### src/rtl/uart_pkg.sv
// Shared UART definitions: state encoding and default frame parameters.
package uart_pkg;

    localparam int unsigned DBIT_DEF    = 8;
    localparam int unsigned OVS_DEF     = 16;
    localparam int unsigned SB_TICK_DEF = 16;

    typedef enum logic [1:0] {
        IDLE  = 2'b00,
        START = 2'b01,
        DATA  = 2'b10,
        STOP  = 2'b11
    } uart_state_e;

    // Larger of two unsigned values, used to size shared counters.
    function automatic int unsigned max_u(input int unsigned a, input int unsigned b);
        return (a > b) ? a : b;
    endfunction

endpackage

### src/rtl/uart_tx.sv
// UART transmitter: 8N1 framing, LSB first, paced by a 16x oversampling tick.
module uart_tx
    import uart_pkg::*;
#(
    parameter int unsigned DBIT    = DBIT_DEF,
    parameter int unsigned OVS     = OVS_DEF,
    parameter int unsigned SB_TICK = SB_TICK_DEF
) (
    input  logic            clk,
    input  logic            rst,
    input  logic            s_tick,
    input  logic            tx_start,
    input  logic [DBIT-1:0] din,
    output logic            tx,
    output logic            busy,
    output logic            tx_done_tick
);

    localparam int unsigned S_MAX = max_u(OVS, SB_TICK);
    localparam int unsigned SW    = (S_MAX > 1) ? $clog2(S_MAX) : 1;
    localparam int unsigned NW    = (DBIT > 1) ? $clog2(DBIT) : 1;

    uart_state_e     state_q, state_d;
    logic [SW-1:0]   s_q, s_d;
    logic [NW-1:0]   n_q, n_d;
    logic [DBIT-1:0] shreg_q, shreg_d;
    logic            tx_q, tx_d;
    logic            busy_q, busy_d;
    logic            done_q, done_d;

    // Next-state and datapath: counters only move on s_tick outside IDLE.
    always_comb begin
        state_d = state_q;
        s_d     = s_q;
        n_d     = n_q;
        shreg_d = shreg_q;
        tx_d    = tx_q;
        done_d  = 1'b0;

        unique case (state_q)
            IDLE: begin
                tx_d = 1'b1;
                if (tx_start) begin
                    shreg_d = din;
                    s_d     = '0;
                    state_d = START;
                    tx_d    = 1'b0;
                end
            end
            START: begin
                if (s_tick) begin
                    if (s_q == SW'(OVS - 1)) begin
                        s_d     = '0;
                        n_d     = '0;
                        state_d = DATA;
                        tx_d    = shreg_q[0];
                    end else begin
                        s_d = s_q + SW'(1);
                    end
                end
            end
            DATA: begin
                if (s_tick) begin
                    if (s_q == SW'(OVS - 1)) begin
                        s_d     = '0;
                        shreg_d = shreg_q >> 1;
                        if (n_q == NW'(DBIT - 1)) begin
                            state_d = STOP;
                            tx_d    = 1'b1;
                        end else begin
                            n_d  = n_q + NW'(1);
                            tx_d = shreg_d[0];
                        end
                    end else begin
                        s_d = s_q + SW'(1);
                    end
                end
            end
            STOP: begin
                if (s_tick) begin
                    if (s_q == SW'(SB_TICK - 1)) begin
                        s_d     = '0;
                        state_d = IDLE;
                        done_d  = 1'b1;
                    end else begin
                        s_d = s_q + SW'(1);
                    end
                end
            end
            default: state_d = IDLE;
        endcase

        busy_d = (state_d != IDLE);
    end

    // State and output registers; reset abandons any frame and idles the line.
    always_ff @(posedge clk) begin
        if (rst) begin
            state_q <= IDLE;
            s_q     <= '0;
            n_q     <= '0;
            shreg_q <= '0;
            tx_q    <= 1'b1;
            busy_q  <= 1'b0;
            done_q  <= 1'b0;
        end else begin
            state_q <= state_d;
            s_q     <= s_d;
            n_q     <= n_d;
            shreg_q <= shreg_d;
            tx_q    <= tx_d;
            busy_q  <= busy_d;
            done_q  <= done_d;
        end
    end

    assign tx           = tx_q;
    assign busy         = busy_q;
    assign tx_done_tick = done_q;

endmodule

### config.mk
export PLATFORM = ihp-sg13g2
export DESIGN_NAME = uart_tx
export DESIGN_NICKNAME = d
export VERILOG_FILES = /design/src/rtl/uart_pkg.sv /design/src/rtl/uart_tx.sv
export SDC_FILE = /design/constraint.sdc
export NUM_CORES = 1
export LEC_CHECK = 0
export BUFFER_PORTS_ARGS = -buffer_cell sg13g2_buf_2
export CAP_MARGIN = 40
export CORE_UTILIZATION = 44
export CTS_CLUSTER_DIAMETER = 120
export DETAILED_ROUTE_END_ITERATION = 16
export GPL_TIMING_DRIVEN = 0
export PLACE_DENSITY_LB_ADDON = 0.2
export SETUP_SLACK_MARGIN = 0.05
export SYNTH_ARGS = -nofsm -noshare
export SYNTH_HDL_FRONTEND = slang
export SYNTH_SLANG_ARGS = --single-unit
### constraint.sdc
create_clock -name clk -period 2.65 [get_ports clk]
set_input_delay 0.1325 -clock clk [delete_from_list [all_inputs] [get_ports clk]]
set_output_delay 0.1325 -clock clk [all_outputs]
set_load 0.01 [all_outputs]
==> results by group, run 1 <==
Clock network
  • CTS root buffer: buf_2
  • Clk pin slew, worst setup/hold paths: 60 ps
  • Clock latency on the worst-skew pair: ~200 ps
  • Maximum clock insertion buffer count: 2
  • Setup bufs post-CTS: 0
  • CTS sink count: 20
  • CTS buffer count: 5
  • CTS tree: built
  • H-Tree Level Count: 2
  • Hold Buf Count CTS: 0
  • Post-cts resize count: 0

Timing
  • Clock tree skew after final layout: between 10 and 15 ps
  • Peak Freq: 0.777 GHz
  • Max-slew violations: 0
  • RSZ-0062 raised after global routing: no
  • Fin crit period: between 1000 and 1500 ps
  • Slew Limit Headroom: between 90 and 100%
  • Setup ws final: ~1400 ps
  • Worst slew pin tran: between 150 and 200 ps
  • Period Utilization, post-route: 48.6%
  • Setup_tns: 0 ps
  • Final setup fails: 0
  • Max-fanout violation count: 0
  • Final hold violation count: 0

Drt
  • WL Metal2: about 2000 microns
  • Metal4 WL: 57 microns
  • Drt wl/cell: around 20 microns
  • DR DRC count: 0
  • WL Metal3: 1390 microns
  • Routed vias: about 960
  • Via/cell ratio: between 5 and 6
  • TritonRoute pass-1 iters: 4
  • Final ANT Viol Nets: 0
  • Routed Wire Length: ~3400 microns
  • Starting DRT DRC Count: 49

Pwr
  • Peak supply drop: roughly 0.0012 V
  • Sequential share of power: ~74%
  • Net Sw Frac: 16.5%
  • Cell Int Power: 479 uW
  • Combinational share of power: 8.1%
  • PD cells: about 240 nW/um^2
  • Psw: 94.7 uW
  • Leakage: between 0.1 and 0.15 uW
  • Clock network fraction of total power: between 15 and 20%

Logic synthesis
  • Cells after Synth: between 100 and 150
  • Synthesized area: approximately 2100 sq um
  • Synth warnings: 1
  • Syn avg cell area: roughly 16 sq um
  • Sequential share of the synthesized area: 46.8%
  • Synth unique cells: 28
  • Flops & latches, synth: 20

Setup path
  • WP data required: roughly 2700 ps
  • Critical path class: reg -> reg
  • Kind of capture point of the worst setup path: flip-flop
  • Crit path max fanout: 8
  • Critical path's top delay family: simple AND/OR/NAND/NOR gates
  • CP arrival: ~1400 ps
  • Cell Chain, Critical Path: nor2b_2 > buf_8 > buf_1 > nand3_1 > nand2_2 > mux2_1
  • Startpoint Class: flip-flop
  • Crit-path slowest cell: dfrbpq_1
  • Max stage delay on crit path: 230 ps
  • Buffers and inverters on the worst path: 2

Floorplanning
  • Chip height: ~100 microns
  • I/O pin total: 15
  • Initial core utilization: a little under half
  • Rows: 17
  • Die area: 10,800 sq um
  • Die W: 104 microns
  • Number of tapcells: 0
  • Core ar.: 4410 sq um

Min path
  • Worst Hold Class: in -> reg

Final layout
  • Fin cells: 174
  • Fin nets: ~190
  • Most frequent cells in the layout: 20 x dfrbpq_1, 20 x tiehi, 19 x nand2_1
  • P&R area growth vs syn: 16.5%
  • Layout cell share with drive strength beyond 1: 15.5%
  • Final core occ: 55.3%
  • Diodes inserted: 0

Global route
  • First-pass GRT wire length: between 5000 and 6000 microns
  • GRT overflow: 0
  • Gr usage total: under 10%
  • Initial antenna violation count: 0
  • Largest net degree at the start of global routing: 9
  • Vias in the first global route: between 900 and 1,000

Place
  • Port-buffer cells: 13
  • Placed cells: about 170
  • Final HPWL DP: ~2600 microns
  • Dpl ws: between 1000 and 1500 ps
  • Routability cong.: 0.452

Run status
  • Run status: finished clean

Run
  • Max cap viols: 0
==> per-layer routing <==
metal	GRT usage (%)	part of all wire, %
Metal2	13.0	58
Metal4	0	1.7
Metal3	6.93	40
Metal5	0	0
==> area by class of cell <==
class                           instances  area (sq um)
Tie cell                               20           145
Multi-Input combinational cell         99           998
Fill cell                             255          1970
Inverter                                5          27.2
Sequential cell                        20           980
Buffer                                  6          83.5
Timing Repair Buffer                   19           161
Clock buffer                            5          45.4
==> registers in the layout, indices dropped and copies added (netlist names) <==
signal	count
n_q	3
shreg_q	8
tx	1
state_q	2
busy	1
tx_done_tick	1
s_q	4
==> per-stage QoR <==
step	hold slack, ps	total power, uW	area [sq um]
3_3_place_gp	302	473	2350
5_1_grt	97.6	596	2440
2_1_floorplan	238	460	2230
4_1_cts	110	576	2440
6_report	109	574	2440
3_5_place_dp	305	476	2400
==> kinds of logic after synthesis <==
family	count (synthesis)	share of synthesized area, %
mux	8	6.93
compound gates	23	10.9
flops	20	46.8
other cells	1	0.346
buf+inv	11	5.28
xor+xnor	3	2.08
simple gates	65	27.7
==> final timing paths <==
kind | endpoint | depth (start not counted) | slack, ps | startpoint
hold / removal | shreg_q[7] | 3 | 110 | din[7]
setup reg to reg | shreg_q[1] | 6 | 1360 | state_q[1]
setup / recovery | shreg_q[1] | 6 | 1360 | state_q[1]
hold reg to reg | shreg_q[7] | 2 | 320 | shreg_q[7]
==> power by group through the flow <==
stage               combinational, uW  clock (uW)  sequential, uW
finish                           46.4         105             423
global placement                 43.8           0             429
CTS                              46.3         108             422
detailed placement               46.0           0             430
global route                     52.2         121             422
floorplan                        30.9           0             429
==> worst reg2reg max path, stage delays in order (launching register included) <==
cell,delay (ps)
dfrbpq_1,230
nor2b_2,140
buf_8,80
buf_1,170
nand3_1,190
nand2_2,170
mux2_1,190
==> cells in the mapped netlist (all sizes together) <==
library cell,instances,area share (%)
a21o,1,0.61
a21oi,15,6.5
a221oi,3,2.1
and2,6,2.8
and3,3,1.8
buf,6,4.0
dfrbpq,20,47
inv,5,1.3
mux2,8,6.9
nand2,20,7.1
nand2b,2,1.1
nand3,11,4.8
nand4,3,1.6
nor2,3,1.0
nor2b,8,3.6
nor3,3,1.3
o21ai,4,1.7
or2,6,2.6
tiehi,1,0.35
xnor2,1,0.69
xor2,2,1.4
Power figures use the tool's default switching activity.
==> run 2, diff against run 1 <==
Clock period 2.65 ns to 1 ns, I/O delays scaled along.
==> results by group, run 2 (synthesis results as in run 1) <==
Floorplanning
  • Chip height: 104 microns (unchanged)
  • Die W: 104 microns (unchanged)
  • Initial core utilization: 47.5% (unchanged)
  • Number of tapcells: 0 (unchanged)
  • Rows: 17 (unchanged)
  • Core ar.: 4410 sq um (unchanged)
  • I/O pin total: 15 (unchanged)
  • Die area: 10,800 sq um (unchanged)

Final layout
  • Fillers: 241 (-5.5%)
  • Reg area: 987 sq um (+0.74%)
  • Final core occ: 60.0% (+4.7 points)
  • Max FFs per register: 8 (unchanged)
  • Biggest register: shreg_q
  • Area of the multi-input gates: 1020 sq um (+2.0%)
  • Top Registers: shreg_q (8), s_q (4), n_q (3)
  • Layout cell share with drive strength beyond 1: 23.0% (+7.4 points)
  • Diodes inserted: 0 (unchanged)
  • P&R area growth vs syn: 26.3%
  • Most frequent cells in the layout: 20 x tiehi, 20 x buf_2, 18 x nand2_1
  • Fin nets: 197 (+4.8%)

Global route
  • Gr usage total: 5.06% (+0.28 points)
  • First-pass GRT wire length: 5990 microns (+6.0%)
  • Largest net degree at the start of global routing: 9 (unchanged)
  • Initial antenna violation count: 0 (unchanged)
  • Vias in the first global route: 1,003 (+4.0%)
  • GRT overflow: 0 (unchanged)

Timing
  • Fin crit period: 1030 ps (-254 ps)
  • Worst slew pin tran: 173 ps (-8.56 ps)
  • Setup ws final: -33.4 ps (-1400 ps)
  • Period Utilization, post-route: 103% (+55 points)
  • Setup_tns: -185 ps (-185 ps)
  • Slew Limit Headroom: 93.1% (+0.34 points)
  • Peak Freq: 0.968 GHz (+25%)
  • Final setup fails: 8 (+8)
  • Max-fanout violation count: 0 (unchanged)
  • RSZ-0062 raised after global routing: yes
  • Max-slew violations: 0 (unchanged)
  • Clock tree skew after final layout: 8.77 ps (-1.65 ps)
  • Final hold violation count: 0 (unchanged)

Setup path
  • Worst r2r src: state_q[1]
  • CP arrival: 1120 ps (-250 ps)
  • Crit-path slowest cell: dfrbpq_2
  • Crit path max fanout: 7 (-1)
  • Kind of capture point of the worst setup path: flip-flop
  • Startpoint Class: flip-flop
  • Worst r2r dst: shreg_q[0]
  • Internal reg-to-reg setup slack: -30 ps (-1400 ps)
  • WP data required: 1090 ps (-1640 ps)
  • Cell Chain, Critical Path: nor2b_2 > buf_8 > buf_16 > nand3_1 > nand2_2 > mux2_1
  • Max stage delay on crit path: 210 ps (-20 ps)
  • FF-to-FF path depth: 6 (unchanged)
  • Critical path class: reg -> reg

Drt
  • DR DRC count: 0 (unchanged)
  • Final ANT Viol Nets: 0 (unchanged)
  • Starting DRT DRC Count: 79 (+61%)
  • TritonRoute pass-1 iters: 3 (-1)
  • Routed Wire Length: 3700 microns (+7.5%)
  • Drt wl/cell: 20.2 microns (+2.2%)
  • Routed vias: 982 (+2.4%)
  • Via/cell ratio: 5.37 (-2.6%)
  • WL Metal3: 1460 microns (+5.2%)
  • WL Metal2: 2170 microns (+8.9%)
  • Metal4 WL: 65 microns (+14%)

Clock network
  • Clk pin slew, worst setup/hold paths: 60 ps (about the same)
  • CTS sink count: 20 (unchanged)
  • CTS buffer count: 5 (unchanged)
  • H-Tree Level Count: 2 (unchanged)
  • CTS tree: built
  • CTS root buffer: buf_2
  • Clock latency on the worst-skew pair: 200 ps (about the same)
  • Maximum clock insertion buffer count: 2 (unchanged)

Place
  • Final HPWL DP: 2610 microns (unchanged)
  • Routability cong.: 0.452 (unchanged)
  • Dpl ws: -272 ps (-1650 ps)
  • Port-buffer cells: 13 (unchanged)

Min path
  • Hold Path End: shreg_q[7]
  • Hold Path Stages: 3 (unchanged)
  • Worst Hold Class: in -> reg
  • Min-delay src: din[7]

Run status
  • Failing checks: setup timing
  • Run status: finished with violations

Pwr
  • PD cells: 578 nW/um^2 (+150%)
  • Peak supply drop: 0.00425 V (+250%)
  • Leakage: 0.124 uW (-5.9%)

Run
  • Max cap viols: 0 (unchanged)
run 2: changes by cell type in the layout (fill, tap and decap cells not counted), sizes merged:
cell  previous run  this run
buf             30        39
run 2: through the flow:
step           cell area (sq um)  power, uW  hold slack, ps  std cells
2_1_floorplan               2230       1220             156        150
3_3_place_gp                2350       1250             230        163
3_5_place_dp                2400       1260             244        169
4_1_cts                     2590       1540            31.7        183
5_1_grt                     2650       1590            19.6        183
6_report                    2650       1530            33.0        183
run 2: final cells by class:
cell class | instances | share of cell area [%]
timing repair buffer | 28 | 12.8
buffer | 6 | 3.15
sequential | 20 | 37.3
multi-input combinational | 99 | 38.5
clock buffer | 5 | 1.71
tie | 20 | 5.48
inverter | 5 | 1.10
run 2: worst max-delay path by stage:
stage | start | to | slack [ps] | cells past startpoint
after floorplan | state_q[1] | shreg_q[0] | 60 | 5
after global placement | state_q[1] | shreg_q[6] | -60 | 5
after detailed placement | state_q[1] | shreg_q[0] | -270 | 6
after CTS | state_q[1] | shreg_q[0] | -40 | 6
after global routing | state_q[1] | shreg_q[0] | -100 | 6
final | state_q[1] | shreg_q[0] | -30 | 6
run 2: worst max-delay path, delay by kind of cell (launching register included):
family | cells | cell delay [ps]
and+or+nand+nor | 3 | 380
DFF | 1 | 210
muxes | 1 | 190
buffers and inverters | 2 | 140
run 2: power breakdown:
group	internal, uW	switching, uW	total [uW]
Clock	99.7	176	276
Sequential	1110	11.3	1120
Combinational	67.4	65.6	133
run 2: repair_timing:
action | CTS | global route
gates cloned | 0 | 0
hold buffers | 0 | 0
pin swaps | 13 | 7
gates resized for setup | 16 | 9
endpoints found under the setup margin | 17 | 18
setup buffers | 10 | 1
run 2: layer usage:
metal	share of wire, %	track usage (%)
Metal5	0	0
Metal4	1.8	0
Metal3	39	7.34
Metal2	59	13.8
==> run 3, diff against run 2 <==
Settings changed: REMOVE_ABC_BUFFERS set to 1.
==> results by group, run 3 (synthesis results as in run 1) <==
Floorplanning
  • Die area: 10,800 sq um (unchanged)
  • Initial core utilization: 47.5% (unchanged)
  • I/O pin total: 15 (unchanged)
  • Rows: 17 (unchanged)
  • Core ar.: 4410 sq um (unchanged)
  • Die W: 104 microns (unchanged)
  • Number of tapcells: 0 (unchanged)
  • Chip height: 104 microns (unchanged)

Clock network
  • H-Tree Level Count: 2 (unchanged)
  • Clock latency on the worst-skew pair: 200 ps (about the same)
  • Hold Buf Count CTS: 0 (unchanged)
  • Clk pin slew, worst setup/hold paths: 70 ps (about the same)
  • CTS tree: built
  • CTS buffer count: 5 (unchanged)
  • CTS root buffer: buf_2
  • Maximum clock insertion buffer count: 2 (unchanged)
  • CTS sink count: 20 (unchanged)

Setup path
  • Worst r2r src: state_q[1]
  • Internal reg-to-reg setup slack: 10 ps (+50 ps)
  • Startpoint Class: flip-flop
  • Cell Chain, Critical Path: buf_8 > nor2b_2 > nand3_1 > nand2_2 > buf_2 > mux2_1
  • WP data required: 1080 ps (about the same)
  • FF-to-FF path depth: 6 (unchanged)
  • Max stage delay on crit path: 210 ps (about the same)
  • Worst r2r dst: shreg_q[6]
  • Critical path class: reg -> reg
  • Kind of capture point of the worst setup path: flip-flop
  • CP arrival: 1070 ps (-50 ps)
  • Crit-path slowest cell: dfrbpq_2
  • Crit path max fanout: 4 (-3)

Final layout
  • Fin cells: 189 (+3.3%)
  • Design area: 2610 sq um (-1.3%)
  • Most frequent cells in the layout: 23 x buf_2, 20 x tiehi, 17 x nand2_1, 17 x buf_1, 16 x dfrbpq_1
  • Fillers: 253 (+5.0%)
  • Biggest register: shreg_q
  • Commonest non-fill, non-tap cell in the layout: buf_2
  • Layout cell share with drive strength beyond 1: 22.8% (-0.20 points)
  • P&R area growth vs syn: 24.7%
  • Max FFs per register: 8 (unchanged)
  • Fin nets: 203 (+3.0%)
  • Diodes inserted: 0 (unchanged)
  • Top Registers: shreg_q (8), s_q (4), n_q (3)

Timing
  • Final setup fails: 0 (-8)
  • RSZ-0062 raised after global routing: yes
  • Clock tree skew after final layout: 9.52 ps (+0.750 ps)
  • Final hold violation count: 0 (unchanged)
  • Period Utilization, post-route: 98.6% (-4.7 points)
  • Slew Limit Headroom: 92.8% (-0.24 points)
  • Setup ws final: 14.0 ps (+47.5 ps)
  • Max-fanout violation count: 0 (unchanged)
  • Worst slew pin tran: 179 ps (+6.13 ps)
  • Fin crit period: 986 ps (-47.5 ps)
  • Max-slew violations: 0 (unchanged)
  • Peak Freq: 1.01 GHz (+4.8%)

Place
  • Port-buffer cells: 14 (+1)
  • Dpl ws: -205 ps (+66.6 ps)
  • Placement-stage cell area: 2340 sq um (-2.2%)
  • Placed cells: 167 (-1.2%)
  • Routability cong.: 0.455 (+0.60%)
  • Final HPWL DP: 2650 microns (+1.6%)

Drt
  • Drt wl/cell: 20.6 microns (+2.0%)
  • DR DRC count: 0 (unchanged)
  • Routed vias: 1,065 (+8.5%)
  • Routed Wire Length: 3900 microns (+5.4%)
  • Via/cell ratio: 5.63 (+5.0%)
  • TritonRoute pass-1 iters: 4 (+1)
  • Starting DRT DRC Count: 79 (unchanged)
  • Final ANT Viol Nets: 0 (unchanged)

Min path
  • Hold Path End: shreg_q[7]
  • Hold Path Stages: 3 (unchanged)
  • Worst Hold Class: in -> reg
  • Min-delay src: din[7]

Pwr
  • Tot Pwr: 1530 uW (about the same)
  • Peak supply drop: 0.00318 V (-25%)
  • PD cells: 586 nW/um^2 (+1.3%)
  • Leakage: 0.123 uW (-0.67%)

Global route
  • Largest net degree at the start of global routing: 9 (unchanged)
  • GRT overflow: 0 (unchanged)
  • Vias in the first global route: 1,056 (+5.3%)
  • First-pass GRT wire length: 6110 microns (+1.9%)
  • Gr usage total: 5.17% (+0.11 points)
  • Initial antenna violation count: 0 (unchanged)

Run status
  • Run status: finished clean

Run
  • Max cap viols: 0 (unchanged)
[run 3: worst max path at each step]
stage | startpoint | end
finish | state_q[1] | shreg_q[6]
detailed placement | state_q[1] | shreg_q[6]
floorplan | state_q[1] | shreg_q[0]
CTS | state_q[1] | shreg_q[6]
global route | state_q[1] | shreg_q[5]
global placement | state_q[1] | shreg_q[1]
[run 3: area by class of cell]
| class | count | area (sq um) | area share (%) |
|---|---|---|---|
| Timing Repair Buffer | 40 | 386 | 14.8 |
| Tie cell | 20 | 145 | 5.56 |
| Clock buffer | 5 | 45.4 | 1.74 |
| Sequential cell | 20 | 987 | 37.8 |
| Multi-Input combinational cell | 99 | 1020 | 39.1 |
| Inverter | 5 | 27.2 | 1.04 |
[run 3: routing by layer]
metal	vias up	track usage (%)	wire length [microns]
Metal1	561	-	-
Metal2	461	13.6	2180
Metal3	43	7.61	1520
Metal4	0	0.271	196
Metal5	-	0	0
[run 3: through the flow]
stage          hold slack, ps  setup TNS (ps)  utilization (%)
3_3_place_gp              227           -2800             51.6
2_1_floorplan             103            -447                -
5_1_grt                  2.52            -260             59.2
4_1_cts                  15.3               0             57.2
6_report                 16.8               0             59.2
3_5_place_dp              233           -1630             53.1
[run 3: power by group]
part | internal (uW) | switching, uW
combinational | 70.1 | 69.3
clock | 99.6 | 170
sequential | 1110 | 10.0
[run 3: repair_timing]
action                     CTS  global route
setup endpoints to repair   15            15
pin swaps                    2             8
setup buffers               11             6
resized for setup           11             9
[run 3: worst max-delay path, delay by kind of cell, from the launching register on]
| kind | cells | cell delay, ps |
|---|---|---|
| AND/OR/NAND/NOR | 3 | 340 |
| flip-flops | 1 | 210 |
| buffers and inverters | 2 | 170 |
| multiplexers | 1 | 160 |
